--- config.mk ---
export PLATFORM = asap7
export DESIGN_NAME = ddr_cmd_sequencer_flat
export DESIGN_NICKNAME = d
export VERILOG_FILES = /design/src/rtl/ddr_cmd_sequencer_if.sv /design/src/rtl/ddr_cmd_sequencer.sv /design/src/flat_wrapper.sv
export SDC_FILE = /design/constraint.sdc
export NUM_CORES = 1
export LEC_CHECK = 0
export BUFFER_PORTS_ARGS = -buffer_cell BUFx2_ASAP7_75t_R
export CORE_MARGIN = 1
export CORE_UTILIZATION = 35
export CORNER = TC
export CTS_CLUSTER_SIZE = 12
export DETAILED_ROUTE_END_ITERATION = 6
export PLACE_DENSITY = 0.65
export SYNTH_ARGS = -nofsm -noshare
export SYNTH_HDL_FRONTEND = slang
export SYNTH_SLANG_ARGS = --single-unit
--- constraint.sdc ---
# times in ps, capacitances in fF
create_clock -name clock -period 330 [get_ports clock]
set_input_delay 16.5 -clock clock [delete_from_list [all_inputs] [get_ports clock]]
set_output_delay 16.5 -clock clock [all_outputs]
set_load 5 [all_outputs]
--- src/rtl/ddr_cmd_sequencer_if.sv ---
// Request/command bundle between the transaction generator, the sequencer and the DIMM side.
// master = requester/observer side, slave = sequencer side.
interface ddr_cmd_sequencer_if #(
  parameter int unsigned ROW_W  = 16,
  parameter int unsigned COL_W  = 10,
  parameter int unsigned BANK_W = 4
) ();
  logic              req_valid;
  logic              req_ready;
  logic              req_rw;
  logic [BANK_W-1:0] req_bank;
  logic [ROW_W-1:0]  req_row;
  logic [COL_W-1:0]  req_col;
  logic              mrs_update;
  logic [1:0]        bl_update;
  logic              cmd_valid;
  logic [2:0]        cmd_code;
  logic [BANK_W-1:0] cmd_bank;
  logic [ROW_W-1:0]  cmd_addr;
  logic              act_cmd;
  logic              dev_busy;
  logic              rw_proc;
  logic [1:0]        dev_rw;
  logic              next_cmd;
  logic [1:0]        cur_bl;

  modport master (
    output req_valid, req_rw, req_bank, req_row, req_col, mrs_update, bl_update,
    input  req_ready, cmd_valid, cmd_code, cmd_bank, cmd_addr, act_cmd, dev_busy, rw_proc,
           dev_rw, next_cmd, cur_bl
  );

  modport slave (
    input  req_valid, req_rw, req_bank, req_row, req_col, mrs_update, bl_update,
    output req_ready, cmd_valid, cmd_code, cmd_bank, cmd_addr, act_cmd, dev_busy, rw_proc,
           dev_rw, next_cmd, cur_bl
  );
endinterface

--- src/rtl/ddr_cmd_sequencer.sv ---
// Closed-page DDR4 command sequencer: ACT -> RD/WR -> PRE per request, MRS for MR0 BL updates.
// All outputs registered except req_ready; one shared 8-bit down-counter times every wait.
module ddr_cmd_sequencer #(
  parameter int unsigned ROW_W  = 16,
  parameter int unsigned COL_W  = 10,
  parameter int unsigned BANK_W = 4,
  parameter int unsigned T_RCD  = 4,
  parameter int unsigned T_CL   = 5,
  parameter int unsigned T_CWL  = 4,
  parameter int unsigned T_RP   = 4,
  parameter int unsigned T_MOD  = 6
) (
  input logic                clock,
  input logic                reset,
  ddr_cmd_sequencer_if.slave bus
);

  typedef enum logic [3:0] {
    StIdle, StAct, StRcdWait, StRw, StDataWait, StPre, StRpWait, StMrs, StModWait
  } state_e;

  typedef enum logic [2:0] {
    CmdNop = 3'd0, CmdAct = 3'd1, CmdRd = 3'd2, CmdWr = 3'd3, CmdPre = 3'd4, CmdMrs = 3'd5
  } cmd_e;

  // Loads are gap-1 because the command cycle itself counts as the first cycle of the gap.
  localparam logic [7:0] RcdLoad = 8'(T_RCD - 1);
  localparam logic [7:0] RdLoad  = 8'(T_CL - 1);
  localparam logic [7:0] WrLoad  = 8'(T_CWL - 1);
  localparam logic [7:0] RpLoad  = 8'(T_RP - 1);
  localparam logic [7:0] ModLoad = 8'(T_MOD - 1);

  state_e            state_q;
  logic [7:0]        cnt_q;
  logic              burst_q;
  logic              bc4_q;
  logic              mrs_pend_q;
  logic [1:0]        mrs_bl_q;
  logic [1:0]        cur_bl_q;
  logic              rw_q;
  logic [BANK_W-1:0] bank_q;
  logic [COL_W-1:0]  col_q;

  logic              cmd_valid_q;
  cmd_e              cmd_code_q;
  logic [BANK_W-1:0] cmd_bank_q;
  logic [ROW_W-1:0]  cmd_addr_q;
  logic              act_cmd_q;
  logic              dev_busy_q;
  logic              rw_proc_q;
  logic [1:0]        dev_rw_q;
  logic              next_cmd_q;

  logic [1:0]        mrs_code;

  // A pulse arriving in the same cycle overrides the captured code (last wins).
  assign mrs_code      = bus.mrs_update ? bus.bl_update : mrs_bl_q;
  assign bus.req_ready = (state_q == StIdle) && !mrs_pend_q && !bus.mrs_update && !reset;

  assign bus.cmd_valid = cmd_valid_q;
  assign bus.cmd_code  = cmd_code_q;
  assign bus.cmd_bank  = cmd_bank_q;
  assign bus.cmd_addr  = cmd_addr_q;
  assign bus.act_cmd   = act_cmd_q;
  assign bus.dev_busy  = dev_busy_q;
  assign bus.rw_proc   = rw_proc_q;
  assign bus.dev_rw    = dev_rw_q;
  assign bus.next_cmd  = next_cmd_q;
  assign bus.cur_bl    = cur_bl_q;

  always_ff @(posedge clock) begin
    if (reset) begin
      state_q     <= StIdle;
      cnt_q       <= '0;
      burst_q     <= 1'b0;
      bc4_q       <= 1'b0;
      mrs_pend_q  <= 1'b0;
      mrs_bl_q    <= '0;
      cur_bl_q    <= '0;
      rw_q        <= 1'b0;
      bank_q      <= '0;
      col_q       <= '0;
      cmd_valid_q <= 1'b0;
      cmd_code_q  <= CmdNop;
      cmd_bank_q  <= '0;
      cmd_addr_q  <= '0;
      act_cmd_q   <= 1'b0;
      dev_busy_q  <= 1'b0;
      rw_proc_q   <= 1'b0;
      dev_rw_q    <= '0;
      next_cmd_q  <= 1'b0;
    end else begin
      cmd_valid_q <= 1'b0;
      cmd_code_q  <= CmdNop;
      cmd_bank_q  <= '0;
      cmd_addr_q  <= '0;
      act_cmd_q   <= 1'b0;
      next_cmd_q  <= 1'b0;

      if (bus.mrs_update && (state_q != StIdle)) begin
        mrs_pend_q <= 1'b1;
        mrs_bl_q   <= bus.bl_update;
      end

      case (state_q)
        StIdle: begin
          if (bus.mrs_update || mrs_pend_q) begin
            mrs_pend_q <= 1'b0;
            if (mrs_code != 2'b11) begin
              state_q     <= StMrs;
              cnt_q       <= ModLoad;
              cmd_valid_q <= 1'b1;
              cmd_code_q  <= CmdMrs;
              cmd_addr_q  <= ROW_W'(mrs_code);
              cur_bl_q    <= mrs_code;
              dev_busy_q  <= 1'b1;
            end
          end else if (bus.req_valid) begin
            rw_q        <= bus.req_rw;
            bank_q      <= bus.req_bank;
            col_q       <= bus.req_col;
            state_q     <= StAct;
            cnt_q       <= RcdLoad;
            cmd_valid_q <= 1'b1;
            cmd_code_q  <= CmdAct;
            cmd_bank_q  <= bus.req_bank;
            cmd_addr_q  <= bus.req_row;
            act_cmd_q   <= 1'b1;
            dev_busy_q  <= 1'b1;
            rw_proc_q   <= 1'b1;
          end
        end

        StAct, StRcdWait: begin
          if (cnt_q != 8'd0) begin
            state_q <= StRcdWait;
            cnt_q   <= cnt_q - 8'd1;
          end else begin
            state_q     <= StRw;
            cnt_q       <= rw_q ? RdLoad : WrLoad;
            burst_q     <= 1'b0;
            bc4_q       <= (cur_bl_q == 2'b10);
            cmd_valid_q <= 1'b1;
            cmd_code_q  <= rw_q ? CmdRd : CmdWr;
            cmd_bank_q  <= bank_q;
            cmd_addr_q  <= ROW_W'(col_q);
            dev_rw_q    <= rw_q ? 2'b10 : 2'b01;
          end
        end

        // Latency phase first, then a burst phase whose length was fixed at the RD/WR cycle.
        StRw, StDataWait: begin
          state_q <= StDataWait;
          if (cnt_q != 8'd0) begin
            cnt_q <= cnt_q - 8'd1;
          end else if (!burst_q) begin
            burst_q <= 1'b1;
            cnt_q   <= bc4_q ? 8'd1 : 8'd3;
          end else begin
            state_q     <= StPre;
            cnt_q       <= RpLoad;
            cmd_valid_q <= 1'b1;
            cmd_code_q  <= CmdPre;
            cmd_bank_q  <= bank_q;
            dev_rw_q    <= 2'b00;
          end
        end

        StPre, StRpWait: begin
          rw_proc_q <= 1'b0;
          if (cnt_q != 8'd0) begin
            state_q <= StRpWait;
            cnt_q   <= cnt_q - 8'd1;
          end else begin
            state_q    <= StIdle;
            dev_busy_q <= 1'b0;
            next_cmd_q <= 1'b1;
          end
        end

        StMrs, StModWait: begin
          if (cnt_q != 8'd0) begin
            state_q <= StModWait;
            cnt_q   <= cnt_q - 8'd1;
          end else begin
            state_q    <= StIdle;
            dev_busy_q <= 1'b0;
            next_cmd_q <= 1'b1;
          end
        end

        default: state_q <= StIdle;
      endcase
    end
  end

endmodule

--- src/flat_wrapper.sv ---
// flat-port wrapper written by rule: the top's interface ports become plain ports
module ddr_cmd_sequencer_flat 
#(
  parameter int unsigned ROW_W  = 16,
  parameter int unsigned COL_W  = 10,
  parameter int unsigned BANK_W = 4,
  parameter int unsigned T_RCD  = 4,
  parameter int unsigned T_CL   = 5,
  parameter int unsigned T_CWL  = 4,
  parameter int unsigned T_RP   = 4,
  parameter int unsigned T_MOD  = 6
)
  (clock, reset, bus_req_valid, bus_req_rw, bus_req_bank, bus_req_row, bus_req_col, bus_mrs_update, bus_bl_update, bus_req_ready, bus_cmd_valid, bus_cmd_code, bus_cmd_bank, bus_cmd_addr, bus_act_cmd, bus_dev_busy, bus_rw_proc, bus_dev_rw, bus_next_cmd, bus_cur_bl);
  ddr_cmd_sequencer_if #(.ROW_W(ROW_W), .COL_W(COL_W), .BANK_W(BANK_W)) bus_i ();
  input logic clock;
  input logic reset;
  input wire logic [$bits(bus_i.req_valid)-1:0] bus_req_valid;
  input wire logic [$bits(bus_i.req_rw)-1:0] bus_req_rw;
  input wire logic [$bits(bus_i.req_bank)-1:0] bus_req_bank;
  input wire logic [$bits(bus_i.req_row)-1:0] bus_req_row;
  input wire logic [$bits(bus_i.req_col)-1:0] bus_req_col;
  input wire logic [$bits(bus_i.mrs_update)-1:0] bus_mrs_update;
  input wire logic [$bits(bus_i.bl_update)-1:0] bus_bl_update;
  output wire logic [$bits(bus_i.req_ready)-1:0] bus_req_ready;
  output wire logic [$bits(bus_i.cmd_valid)-1:0] bus_cmd_valid;
  output wire logic [$bits(bus_i.cmd_code)-1:0] bus_cmd_code;
  output wire logic [$bits(bus_i.cmd_bank)-1:0] bus_cmd_bank;
  output wire logic [$bits(bus_i.cmd_addr)-1:0] bus_cmd_addr;
  output wire logic [$bits(bus_i.act_cmd)-1:0] bus_act_cmd;
  output wire logic [$bits(bus_i.dev_busy)-1:0] bus_dev_busy;
  output wire logic [$bits(bus_i.rw_proc)-1:0] bus_rw_proc;
  output wire logic [$bits(bus_i.dev_rw)-1:0] bus_dev_rw;
  output wire logic [$bits(bus_i.next_cmd)-1:0] bus_next_cmd;
  output wire logic [$bits(bus_i.cur_bl)-1:0] bus_cur_bl;
  assign bus_i.req_valid = bus_req_valid;
  assign bus_i.req_rw = bus_req_rw;
  assign bus_i.req_bank = bus_req_bank;
  assign bus_i.req_row = bus_req_row;
  assign bus_i.req_col = bus_req_col;
  assign bus_i.mrs_update = bus_mrs_update;
  assign bus_i.bl_update = bus_bl_update;
  assign bus_req_ready = bus_i.req_ready;
  assign bus_cmd_valid = bus_i.cmd_valid;
  assign bus_cmd_code = bus_i.cmd_code;
  assign bus_cmd_bank = bus_i.cmd_bank;
  assign bus_cmd_addr = bus_i.cmd_addr;
  assign bus_act_cmd = bus_i.act_cmd;
  assign bus_dev_busy = bus_i.dev_busy;
  assign bus_rw_proc = bus_i.rw_proc;
  assign bus_dev_rw = bus_i.dev_rw;
  assign bus_next_cmd = bus_i.next_cmd;
  assign bus_cur_bl = bus_i.cur_bl;
  ddr_cmd_sequencer #(.ROW_W(ROW_W), .COL_W(COL_W), .BANK_W(BANK_W), .T_RCD(T_RCD), .T_CL(T_CL), .T_CWL(T_CWL), .T_RP(T_RP), .T_MOD(T_MOD)) u_core (.clock(clock), .reset(reset), .bus(bus_i));
endmodule
==> results.txt, run 1 <==
Status -> finished clean
Power density over the cells -> 19400 mW/mm²
Avg Inst Size Synth -> 0.129 µm²
Setup TNS -> 0 ps
Drc violations -> 0
Fin nets -> 525
Class of the worst hold path -> in -> reg
Share of layout cells above drive strength 1 -> 0.503
Slowest CP cell -> DFFHQNx1
IO buf count -> 69
Number of filler cells placed in the layout -> 635
Worst slew pin tran -> 81.9 ps
Worst skew pair latency -> 64 ps
Total grt overflow -> 0
Crit-path cells -> AND4x2 -> AND3x2 -> BUFx3 -> AND2x2 -> BUFx2
Final period util -> 0.973
M4 wire len -> 82 µm
Register area share after synthesis -> 0.405
Final ANT Viol Nets -> 0
Fin. Hold Viols -> 0
Crit-path max FO -> 13
Wire length on M2 -> 393 µm
Gr usage total -> 0.0664
Area grow syn2layout -> 28.8%
Grt M2 use -> 0.153
Clock sink count -> 64
Slew HR -> 0.744
Die Y -> 13.5 µm
FMAX -> 3120 MHz
Clock root buffer master -> BUFx4
Total CTS buffers -> 9
Max Root-Sink Buffers -> 2
Worst r2r dst -> u_core.cnt_q[1]
Core Rows -> 42
Hold Crit Depth -> 3
Die ar. -> 181 µm²
Synth cell types -> 36
Worst Min Path Start -> bus_bl_update[0]
RSZ-0062 raised after global routing -> false
Worst path max stage delay -> 58 ps
Clock Pin Slew Worst Setup and Hold Paths -> 25 ps
Iter 0 DRT Violations -> 71
M3 Resource Use GR -> 0.127
Via count -> 3566
WL per Instance -> 1.71 µm
Total chip power -> 1.15 mW
Main synth FF type -> DFFHQNx1
Top cell type's share of synthesized area -> 0.405
Chip width -> 13.5 µm
Drt via density -> 6.18
Max cap viols -> 0
Classification of the worst setup path -> reg -> out
CTS tree -> done
Post-DP HPWL -> 709 µm
First-pass GRT wire length -> 1540 µm
Core area -> 129 µm²
Initial core utilization -> 0.356
M3 Wirelength -> 469 µm
Final Setup Violations -> 0
Mapped Cells -> 356
Vias in the first global route -> 3342
Critical Path RT -> 314 ps
RR Startpoint -> u_core.state_q[3]
Skew final -> 5.02 ps
I/O pin count -> 70
CP startpoint kind -> register
Number of antenna diodes -> 0
Crit end category -> primary output
Most numerous cell in the Yosys netlist -> DFFHQNx1
Reg2Reg Depth -> 7
Synthesis Warnings -> 1
Ys async rst share -> 0
Maximum vdd drop -> 4.33 mV
Top cells by area, synth -> DFFHQNx1 (41%), INVx1 (5.7%), AO21x1 (5.5%), AND2x2 (5.1%), OA211x2 (5.1%)
Worst Hold Endpoint -> u_core.mrs_bl_q[0]
Yosys reg bits -> 64
Post-synthesis net count -> 393
Area leader, netlist -> DFFHQNx1
Max-slew violation count -> 0
Post-synth top cells -> DFFHQNx1 (64), INVx1 (60), AO21x1 (29), AND2x2 (27), OA211x2 (20)
Synthesized area -> 46.0 µm²
Crit path DAT -> 305 ps
Leak Pwr -> 54.5 nW
GP Congestion -> 0.593
Fin crit period -> 321 ps
Largest net degree at the start of global routing -> 29
DRT Pass-1 Iters -> 4
Grt peak-use layer -> M2
CTS HTree Levels -> 3
Routing usage on M4 -> 0.0214
R2R setup slack -> 41 ps
Routed wire length -> 987 µm
-- worst max-delay path, delay by kind of cell, from the launching register on --
| kind | cells | cell delay, ps |
|---|---|---|
| buffers and inverters | 2 | 62 |
| and+or+nand+nor | 3 | 117 |
| DFF | 1 | 58 |
-- cell usage in the layout (no fill, tap or decap), types with 4 or more instances in the layout --
master    count
AND2x2       27
AND2x4        6
AND3x1       16
AND4x1        4
AO21x1       29
AO32x1       10
AOI21x1      13
BUFx2       128
BUFx3        13
BUFx4         9
DFFHQNx1     64
INVx1        60
NAND2x1      18
NOR2x1       10
OA211x2      20
OA21x2       18
OA31x2        6
OR3x1         6
OR4x1         4
-- per-stage QoR --
step	std cells	setup WS [ps]	utilization	hold WS (ps)	cell area, µm²
after detailed placement	500	39.1	0.406	40.4	52.4
final	577	9.00	0.459	1.95	59.3
after floorplan	356	64.8	-	22.0	46.0
after global routing	577	0.248	0.459	0.457	59.3
after global placement	500	42.0	0.406	40.2	52.4
after CTS	567	10.3	0.454	0.0333	58.6
-- area by class of cell --
class                      count  area (µm²)  share of cell area
clock buffer                  15        2.30              0.0388
clock inverter                 1       0.102             0.00172
inverter                      60        2.62              0.0442
multi-input combinational    213        22.8               0.384
sequential                    64        18.7               0.315
tap                           84        2.45              0.0413
timing repair buffer         140        10.4               0.175
-- cells by family after synthesis --
group | synth area share
simple gates | 0.206
flops | 0.405
xor+xnor | 0.00697
buf+inv | 0.0997
compound gates | 0.279
fa+ha+maj | 0.00285
-- sequential cells by signal, summed over array words and instances (netlist names) --
signal                count
u_core.bus.cmd_code       3
u_core.bus.next_cmd       1
u_core.mrs_bl_q           2
u_core.mrs_pend_q         1
u_core.bus.act_cmd        1
u_core.bus.rw_proc        1
u_core.burst_q            1
u_core.rw_q               1
u_core.bus.dev_busy       1
u_core.bank_q             4
u_core.cnt_q              8
u_core.bus.cur_bl         2
u_core.col_q             10
u_core.state_q            4
u_core.bc4_q              1
u_core.bus.cmd_valid      1
u_core.bus.dev_rw         2
u_core.bus.cmd_bank       4
u_core.bus.cmd_addr      16
-- timing repair --
action | in CTS | in global routing
hold endpoints to repair | 43 | 11
setup buffers | 3 | 0
resized for setup | 0 | 0
setup endpoints to repair | 1 | 0
hold buffers | 48 | 10
-- worst max-delay path by stage --
stage | start | cells after the start | to | slack [ps]
final | u_core.state_q[3] | 5 | bus_req_ready | 9
after global routing | u_core.state_q[3] | 5 | bus_req_ready | 0.2
after CTS | u_core.state_q[3] | 5 | bus_req_ready | 10
after detailed placement | u_core.state_q[1] | 5 | u_core.cnt_q[6] | 39
after global placement | u_core.state_q[1] | 5 | u_core.cnt_q[6] | 42
after floorplan | u_core.cnt_q[1] | 6 | u_core.cnt_q[6] | 65
-- metal layers --
metal	part of all wire	vias up
M7	0	-
M6	0	0
M5	0.042	0
M4	0.083	50
M3	0.48	196
M2	0.40	1846
M1	-	1474
-- report_power, final --
part           switching, mW  internal [mW]
registers             0.0356          0.326
logic                  0.304          0.262
clock network         0.0886          0.137
Power figures use the tool's default switching activity.
==> run 2: changes to the inputs <==
CORE_UTILIZATION = 25   (was 35)
PLACE_DENSITY = 0.53   (was 0.65)
==> run 2 against run 1 <==
- clock-buffer cell count decreased by 1
- final cell count increased by 1.7%
- flip-flop and latch count unchanged
- critical path type unchanged
- via count decreased by 0.48%
- first-iteration DRC count increased by 15%
- global-route usage decreased by 1.4 points
- critical path depth unchanged
- sequential power about the same
- fmax increased by 1.1%
==> results.txt, run 2 (same netlist as run 1, synthesis figures left out) <==
M4 wire len -> 64 µm (-22%)
Crit path DAT -> 301 ps (-3 ps)
Power density over the cells -> 19100 mW/mm² (-1.9%)
Most frequent cells in the layout -> BUFx2 (126), DFFHQNx1 (64), INVx1 (60)
Total grt overflow -> 0 (unchanged)
Total chip power -> 1.13 mW (-1.9%)
Fin. Hold Viols -> 0 (unchanged)
Share of layout cells above drive strength 1 -> 0.499 (-0.00407)
Area grow syn2layout -> 28.9% (about the same)
Max-slew violation count -> 0 (unchanged)
Drt via density -> 6.05 (-2.2%)
CTS HTree Levels -> 3 (unchanged)
Reg2Reg Depth -> 5 (-2)
Via count -> 3549 (-0.48%)
Levels on crit path -> 5 (unchanged)
Crit path buffers/inverters -> 2 (unchanged)
Die Y -> 15.6 µm (+16%)
RSZ-0062 raised after global routing -> false
Hold Crit Depth -> 4 (+1)
Routed wire length -> 1010 µm (+2.0%)
Max cap viols -> 0 (unchanged)
FMAX -> 3150 MHz (+1.1%)
Core area -> 179 µm² (+38%)
Fin nets -> 521 (-0.76%)
Max reg flops -> 16 (unchanged)
Wire length on M2 -> 435 µm (+11%)
Skew final -> 3.78 ps (-1.24 ps)
Worst path max stage delay -> 60 ps (+2 ps)
Initial core utilization -> 0.258 (-0.0986)
Total CTS buffers -> 9 (unchanged)
Critical Path RT -> 314 ps (about the same)
Worst skew pair latency -> 63 ps (about the same)
Largest net degree at the start of global routing -> 29 (unchanged)
Final ANT Viol Nets -> 0 (unchanged)
Max Root-Sink Buffers -> 2 (unchanged)
CP startpoint kind -> register
Die ar. -> 242 µm² (+34%)
I/O pin count -> 70 (unchanged)
DRT Pass-1 Iters -> 3 (-1)
Leak Pwr -> 53.8 nW (-1.4%)
Worst slew pin tran -> 113 ps (+30.7 ps)
Family with the most delay on the worst path -> simple AND/OR/NAND/NOR gates
Class of the worst hold path -> in -> reg
Crit-path cells -> AND4x2 -> AND3x4 -> BUFx6f -> AND2x2 -> BUFx2
Post-DP HPWL -> 752 µm (+6.1%)
Fin crit period -> 318 ps (-3.37 ps)
Number of antenna diodes -> 0 (unchanged)
Setup TNS -> 0 ps (unchanged)
Final Setup Violations -> 0 (unchanged)
Maximum vdd drop -> 3.70 mV (-14%)
Slowest CP cell -> DFFHQNx1
WL per Instance -> 1.72 µm (+0.29%)
Slew HR -> 0.648 (-0.0959)
Clock Pin Slew Worst Setup and Hold Paths -> 23 ps (-2 ps)
CTS tree -> done
Clock root buffer master -> BUFx4
Final period util -> 0.963 (-0.0102)
Crit end category -> primary output
Iter 0 DRT Violations -> 82 (+15%)
Clock sink count -> 64 (unchanged)
Vias in the first global route -> 3408 (+2.0%)
IO buf count -> 69 (unchanged)
First-pass GRT wire length -> 1620 µm (+4.9%)
Core Rows -> 49 (+17%)
R2R setup slack -> 47 ps (+5 ps)
Chip width -> 15.6 µm (+16%)
Most common cell after layout, fill and taps aside -> BUFx2
GP Congestion -> 0.554 (-6.6%)
Crit-path max FO -> 22 (+9)
M3 Wirelength -> 452 µm (-3.6%)
Classification of the worst setup path -> reg -> out
Gr usage total -> 0.0522 (-0.0143)
Status -> finished clean
Drc violations -> 0 (unchanged)
## run 2: worst paths after layout
kind                                         start                 endpoint
worst min register to register  u_core.bus.rw_proc       u_core.bus.rw_proc
worst max-delay path             u_core.state_q[1]            bus_req_ready
worst min-delay path               bus_req_row[12]  u_core.bus.cmd_addr[12]
worst max register to register     u_core.cnt_q[1]          u_core.cnt_q[4]
## run 2: power breakdown
group | internal [mW] | total (mW) | leakage, nW | switching, mW
Combinational | 0.263 | 0.567 | 36.8 | 0.304
Clock | 0.116 | 0.203 | 2.81 | 0.0872
Sequential | 0.326 | 0.362 | 14.2 | 0.0359
## run 2: metal layers
metal	part of all wire	up-vias	global-route usage
M1	-	1466	-
M2	0.43	1877	0.118
M3	0.45	160	0.0958
M4	0.064	46	0.0186
M5	0.054	0	0.0237
M6	0	0	0
M7	0	-	0
## run 2: final cells by class
class	count	area, µm²
repair buffers	136	10.2
multi-input cells	213	22.9
inverters	60	2.62
flip-flops and latches	64	18.7
clock inverters	2	0.175
fillers	851	119
well taps	98	2.86
clock buffers	14	1.95
## run 2: stage by stage
stage	worst slack [ps]	cells	area, µm²	hold slack [ps]	utilization
2_1_floorplan	64.8	356	46.0	22.0	-
3_3_place_gp	44.8	513	52.9	40.4	0.296
3_5_place_dp	41.3	513	52.9	40.4	0.296
4_1_cts	7.29	585	59.2	1.65	0.331
5_1_grt	0.835	587	59.4	0.0920	0.332
6_report	12.4	587	59.4	4.52	0.332
## run 2: repair_timing
action                                  4_1_cts  5_1_grt
setup buffers                                 1        1
pin swaps                                     0        0
hold buffers                                 55        1
endpoints found under the setup margin        1        1
gates resized for setup                       1        0
hold endpoints to repair                     43        1
## run 2: worst reg2reg max path, stage delays in order, from the launching register on
cell      delay (ps)
DFFHQNx1          75
AND4x1            48
AND2x2            42
OA21x2            48
OA31x2            40
OA21x2            21
==> run 3: changes to the inputs <==
ABC_AREA = 1   (was unset)
SLEW_MARGIN = 10   (was unset)
==> run 3 against run 2 <==
- clock-buffer cell count is 1 lower
- routed wire length shrank 3.4%
- fmax rose by 5.3%
- area after synthesis shrank 1.1%
- register-to-register slack got worse by 18 ps
- combinational power increased by 11%
- core utilization down 0.32 points
==> results.txt, run 3 <==
Status -> finished clean
Final period util -> 0.914 (-0.0482)
Top cells by area, synth -> DFFHQNx1 (41%), NAND2x1 (8.8%), AOI21x1 (7.2%), INVx1 (6.5%), NOR2x1 (4.6%)
P_sw -> 0.523 mW (+22%)
RSZ-0062 raised after global routing -> false
Max-slew violation count -> 0 (unchanged)
Core area -> 178 µm² (-0.40%)
Clock Pin Slew Worst Setup and Hold Paths -> 21 ps (-2 ps)
Class of the worst hold path -> in -> reg
Post-synth top cells -> INVx1 (68), DFFHQNx1 (64), NAND2x1 (46), AOI21x1 (28), NOR2x1 (24)
Leak Pwr -> 50.2 nW (-6.6%)
Routed wire length -> 973 µm (-3.4%)
Synthesis Warnings -> 1 (unchanged)
First-pass GRT wire length -> 1570 µm (-3.3%)
Slew HR -> 0.593 (-0.0555)
Setup TNS -> 0 ps (unchanged)
DRT Pass-1 Iters -> 3 (unchanged)
Post-DP HPWL -> 730 µm (-2.9%)
Total grt overflow -> 0 (unchanged)
Synthesized area -> 45.5 µm² (-1.1%)
Drc violations -> 0 (unchanged)
Combinational power share -> 0.533 (+0.032)
IO buf count -> 69 (unchanged)
Share of layout cells above drive strength 1 -> 0.433 (-0.0661)
Total chip power -> 1.18 mW (+4.4%)
GP Congestion -> 0.553 (-0.11%)
Max reg flops -> 16 (unchanged)
Iter 0 DRT Violations -> 48 (-41%)
Final ANT Viol Nets -> 0 (unchanged)
Top cell type's share of synthesized area -> 0.410 (+0.00441)
Number of filler cells placed in the layout -> 846 (-0.59%)
Most numerous cell in the Yosys netlist -> INVx1
DP Worst Slack -> 29.7 ps (-11.6 ps)
Largest net degree at the start of global routing -> 23 (-21%)
Post-synthesis net count -> 399 (+1.5%)
I/O pin count -> 70 (unchanged)
Critical Path RT -> 385 ps (+71 ps)
Clock power frac -> 0.157 (-0.022)
Clock root buffer master -> BUFx4
Maximum vdd drop -> 3.97 mV (+7.1%)
Total CTS buffers -> 9 (unchanged)
Die Y -> 15.5 µm (-0.48%)
Drt via density -> 5.54 (-8.4%)
Crit path DAT -> 356 ps (+55 ps)
Worst slew pin tran -> 130 ps (+17.7 ps)
Fin. Hold Viols -> 0 (unchanged)
Reg power frac -> 0.310 (-0.010)
Postcts setup bufs -> 0 (-1)
Gr usage total -> 0.0517 (-0.000526)
Ys async rst share -> 0 (unchanged)
Register area share after synthesis -> 0.410 (+0.00441)
Mapped Cells -> 362 (+1.7%)
Die ar. -> 240 µm² (-0.95%)
Most frequent cells in the layout -> BUFx2 (124), INVx1 (68), DFFHQNx1 (64)
Most common cell after layout, fill and taps aside -> BUFx2
Max Root-Sink Buffers -> 2 (unchanged)
Power density over the cells -> 20200 mW/mm² (+5.8%)
Via count -> 3266 (-8.0%)
Max cap viols -> 0 (unchanged)
Chip width -> 15.5 µm (-0.48%)
Core Rows -> 49 (unchanged)
WL per Instance -> 1.65 µm (-3.9%)
Clock sink count -> 64 (unchanged)
Vias in the first global route -> 3199 (-6.1%)
Main synth FF type -> DFFHQNx1
Crit-path max FO -> 13 (-41%)
Setup ws final -> 28.3 ps (+15.9 ps)
CTS HTree Levels -> 3 (unchanged)
Skew final -> 4.03 ps (+0.258 ps)
Worst skew pair latency -> 63 ps (about the same)
Fin nets -> 526 (+0.96%)
Synth cell types -> 28 (-22%)
Number of antenna diodes -> 0 (unchanged)
FMAX -> 3310 MHz (+5.3%)
Yosys reg bits -> 64 (unchanged)
Initial core utilization -> 0.256 (-0.00175)
Internal power -> 0.657 mW (-6.6%)
Area leader, netlist -> DFFHQNx1
Net Sw Frac -> 0.443 (+0.0654)
Area grow syn2layout -> 28.6%
Classification of the worst setup path -> reg -> reg
R2R setup slack -> 28 ps (-18 ps)
CTS tree -> done
Avg Inst Size Synth -> 0.126 µm² (-2.7%)
Final Setup Violations -> 0 (unchanged)
Crit end category -> register
CP startpoint kind -> register
Fin crit period -> 302 ps (-15.9 ps)
[run 3: cell types whose count changed after synthesis, moves of 7 or more]
| cell | before | now |
|---|---|---|
| NAND2x1 | 18 | 46 |
| AO21x1 | 29 | 11 |
| AOI21x1 | 13 | 28 |
| NOR2x1 | 10 | 24 |
| AND2x2 | 27 | 15 |
| OA211x2 | 20 | 10 |
| OAI21x1 | 3 | 12 |
| AND3x1 | 16 | 8 |
| INVx1 | 60 | 68 |
| NAND2x2 | 1 | 8 |
[run 3: power groups by stage]
stage / registers [mW] / logic (mW) / clock network (mW)
floorplan: 0.372 / 0.543 / 0
global placement: 0.376 / 0.619 / 0
detailed placement: 0.376 / 0.621 / 0
CTS: 0.366 / 0.633 / 0.190
global route: 0.369 / 0.663 / 0.196
finish: 0.365 / 0.630 / 0.185
[run 3: path summary, 6_finish.rpt]
| check | end | startpoint | depth (start not counted) |
|---|---|---|---|
| min reg2reg | u_core.bc4_q | u_core.bc4_q | 1 |
| max reg2reg | u_core.cnt_q[5] | u_core.state_q[3] | 8 |
| max | u_core.cnt_q[5] | u_core.state_q[3] | 8 |
| min | u_core.bus.cmd_addr[13] | bus_req_row[13] | 4 |
[run 3: repair_timing]
item | 4_1_cts | 5_1_grt
hold buffers | 45 | 10
endpoints found under the setup margin | 0 | 0
gates resized for setup | 0 | 0
hold endpoints to repair | 37 | 10
[run 3: layer usage]
| metal | global-route usage | wire [µm] | part of all wire | vias to the layer above |
|---|---|---|---|---|
| M1 | - | - | - | 1392 |
| M3 | 0.0994 | 457 | 0.47 | 148 |
| M6 | 0 | 0 | 0 | 0 |
| M2 | 0.112 | 403 | 0.41 | 1693 |
| M4 | 0.0245 | 82 | 0.084 | 33 |
| M7 | 0 | 0 | 0 | - |
| M5 | 0.0162 | 29 | 0.030 | 0 |
[run 3: worst max-delay path, stage by stage, from the launching register on]
cell	delay [ps]
DFFHQNx1	73
INVx2	17
NOR2x1	26
NAND3x1	36
AOI21x1	33
NOR2x2	41
INVx1	31
NAND2x1	20
AOI21x1	12
[run 3: cells by family (layout without fill, tap and decap cells)]
group           count (synthesis)  after routing  share of synthesized area
simple gates                  118            118                      0.249
compound gates                 93             93                      0.231
buf+inv                        82            212                     0.0919
flops                          64             64                      0.410
xor+xnor                        5              5                     0.0176
[run 3: area by class of cell]
type | count | area, µm² | area share
multi-input cells | 216 | 22.7 | 0.388
flip-flops and latches | 64 | 18.7 | 0.319
repair buffers | 127 | 9.30 | 0.159
inverters | 71 | 3.16 | 0.0540
well taps | 98 | 2.86 | 0.0488
clock buffers | 13 | 1.79 | 0.0306
clock inverters | 1 | 0.0729 | 0.00125
[run 3: per-stage QoR]
step | hold slack [ps] | instances | area, µm² | util
after global placement | 36.6 | 521 | 52.7 | 0.296
after detailed placement | 36.9 | 521 | 52.7 | 0.296
after floorplan | 19.1 | 362 | 45.5 | -
final | 3.75 | 590 | 58.6 | 0.329
after global routing | 0.717 | 590 | 58.6 | 0.329
after CTS | 0.403 | 580 | 57.8 | 0.325
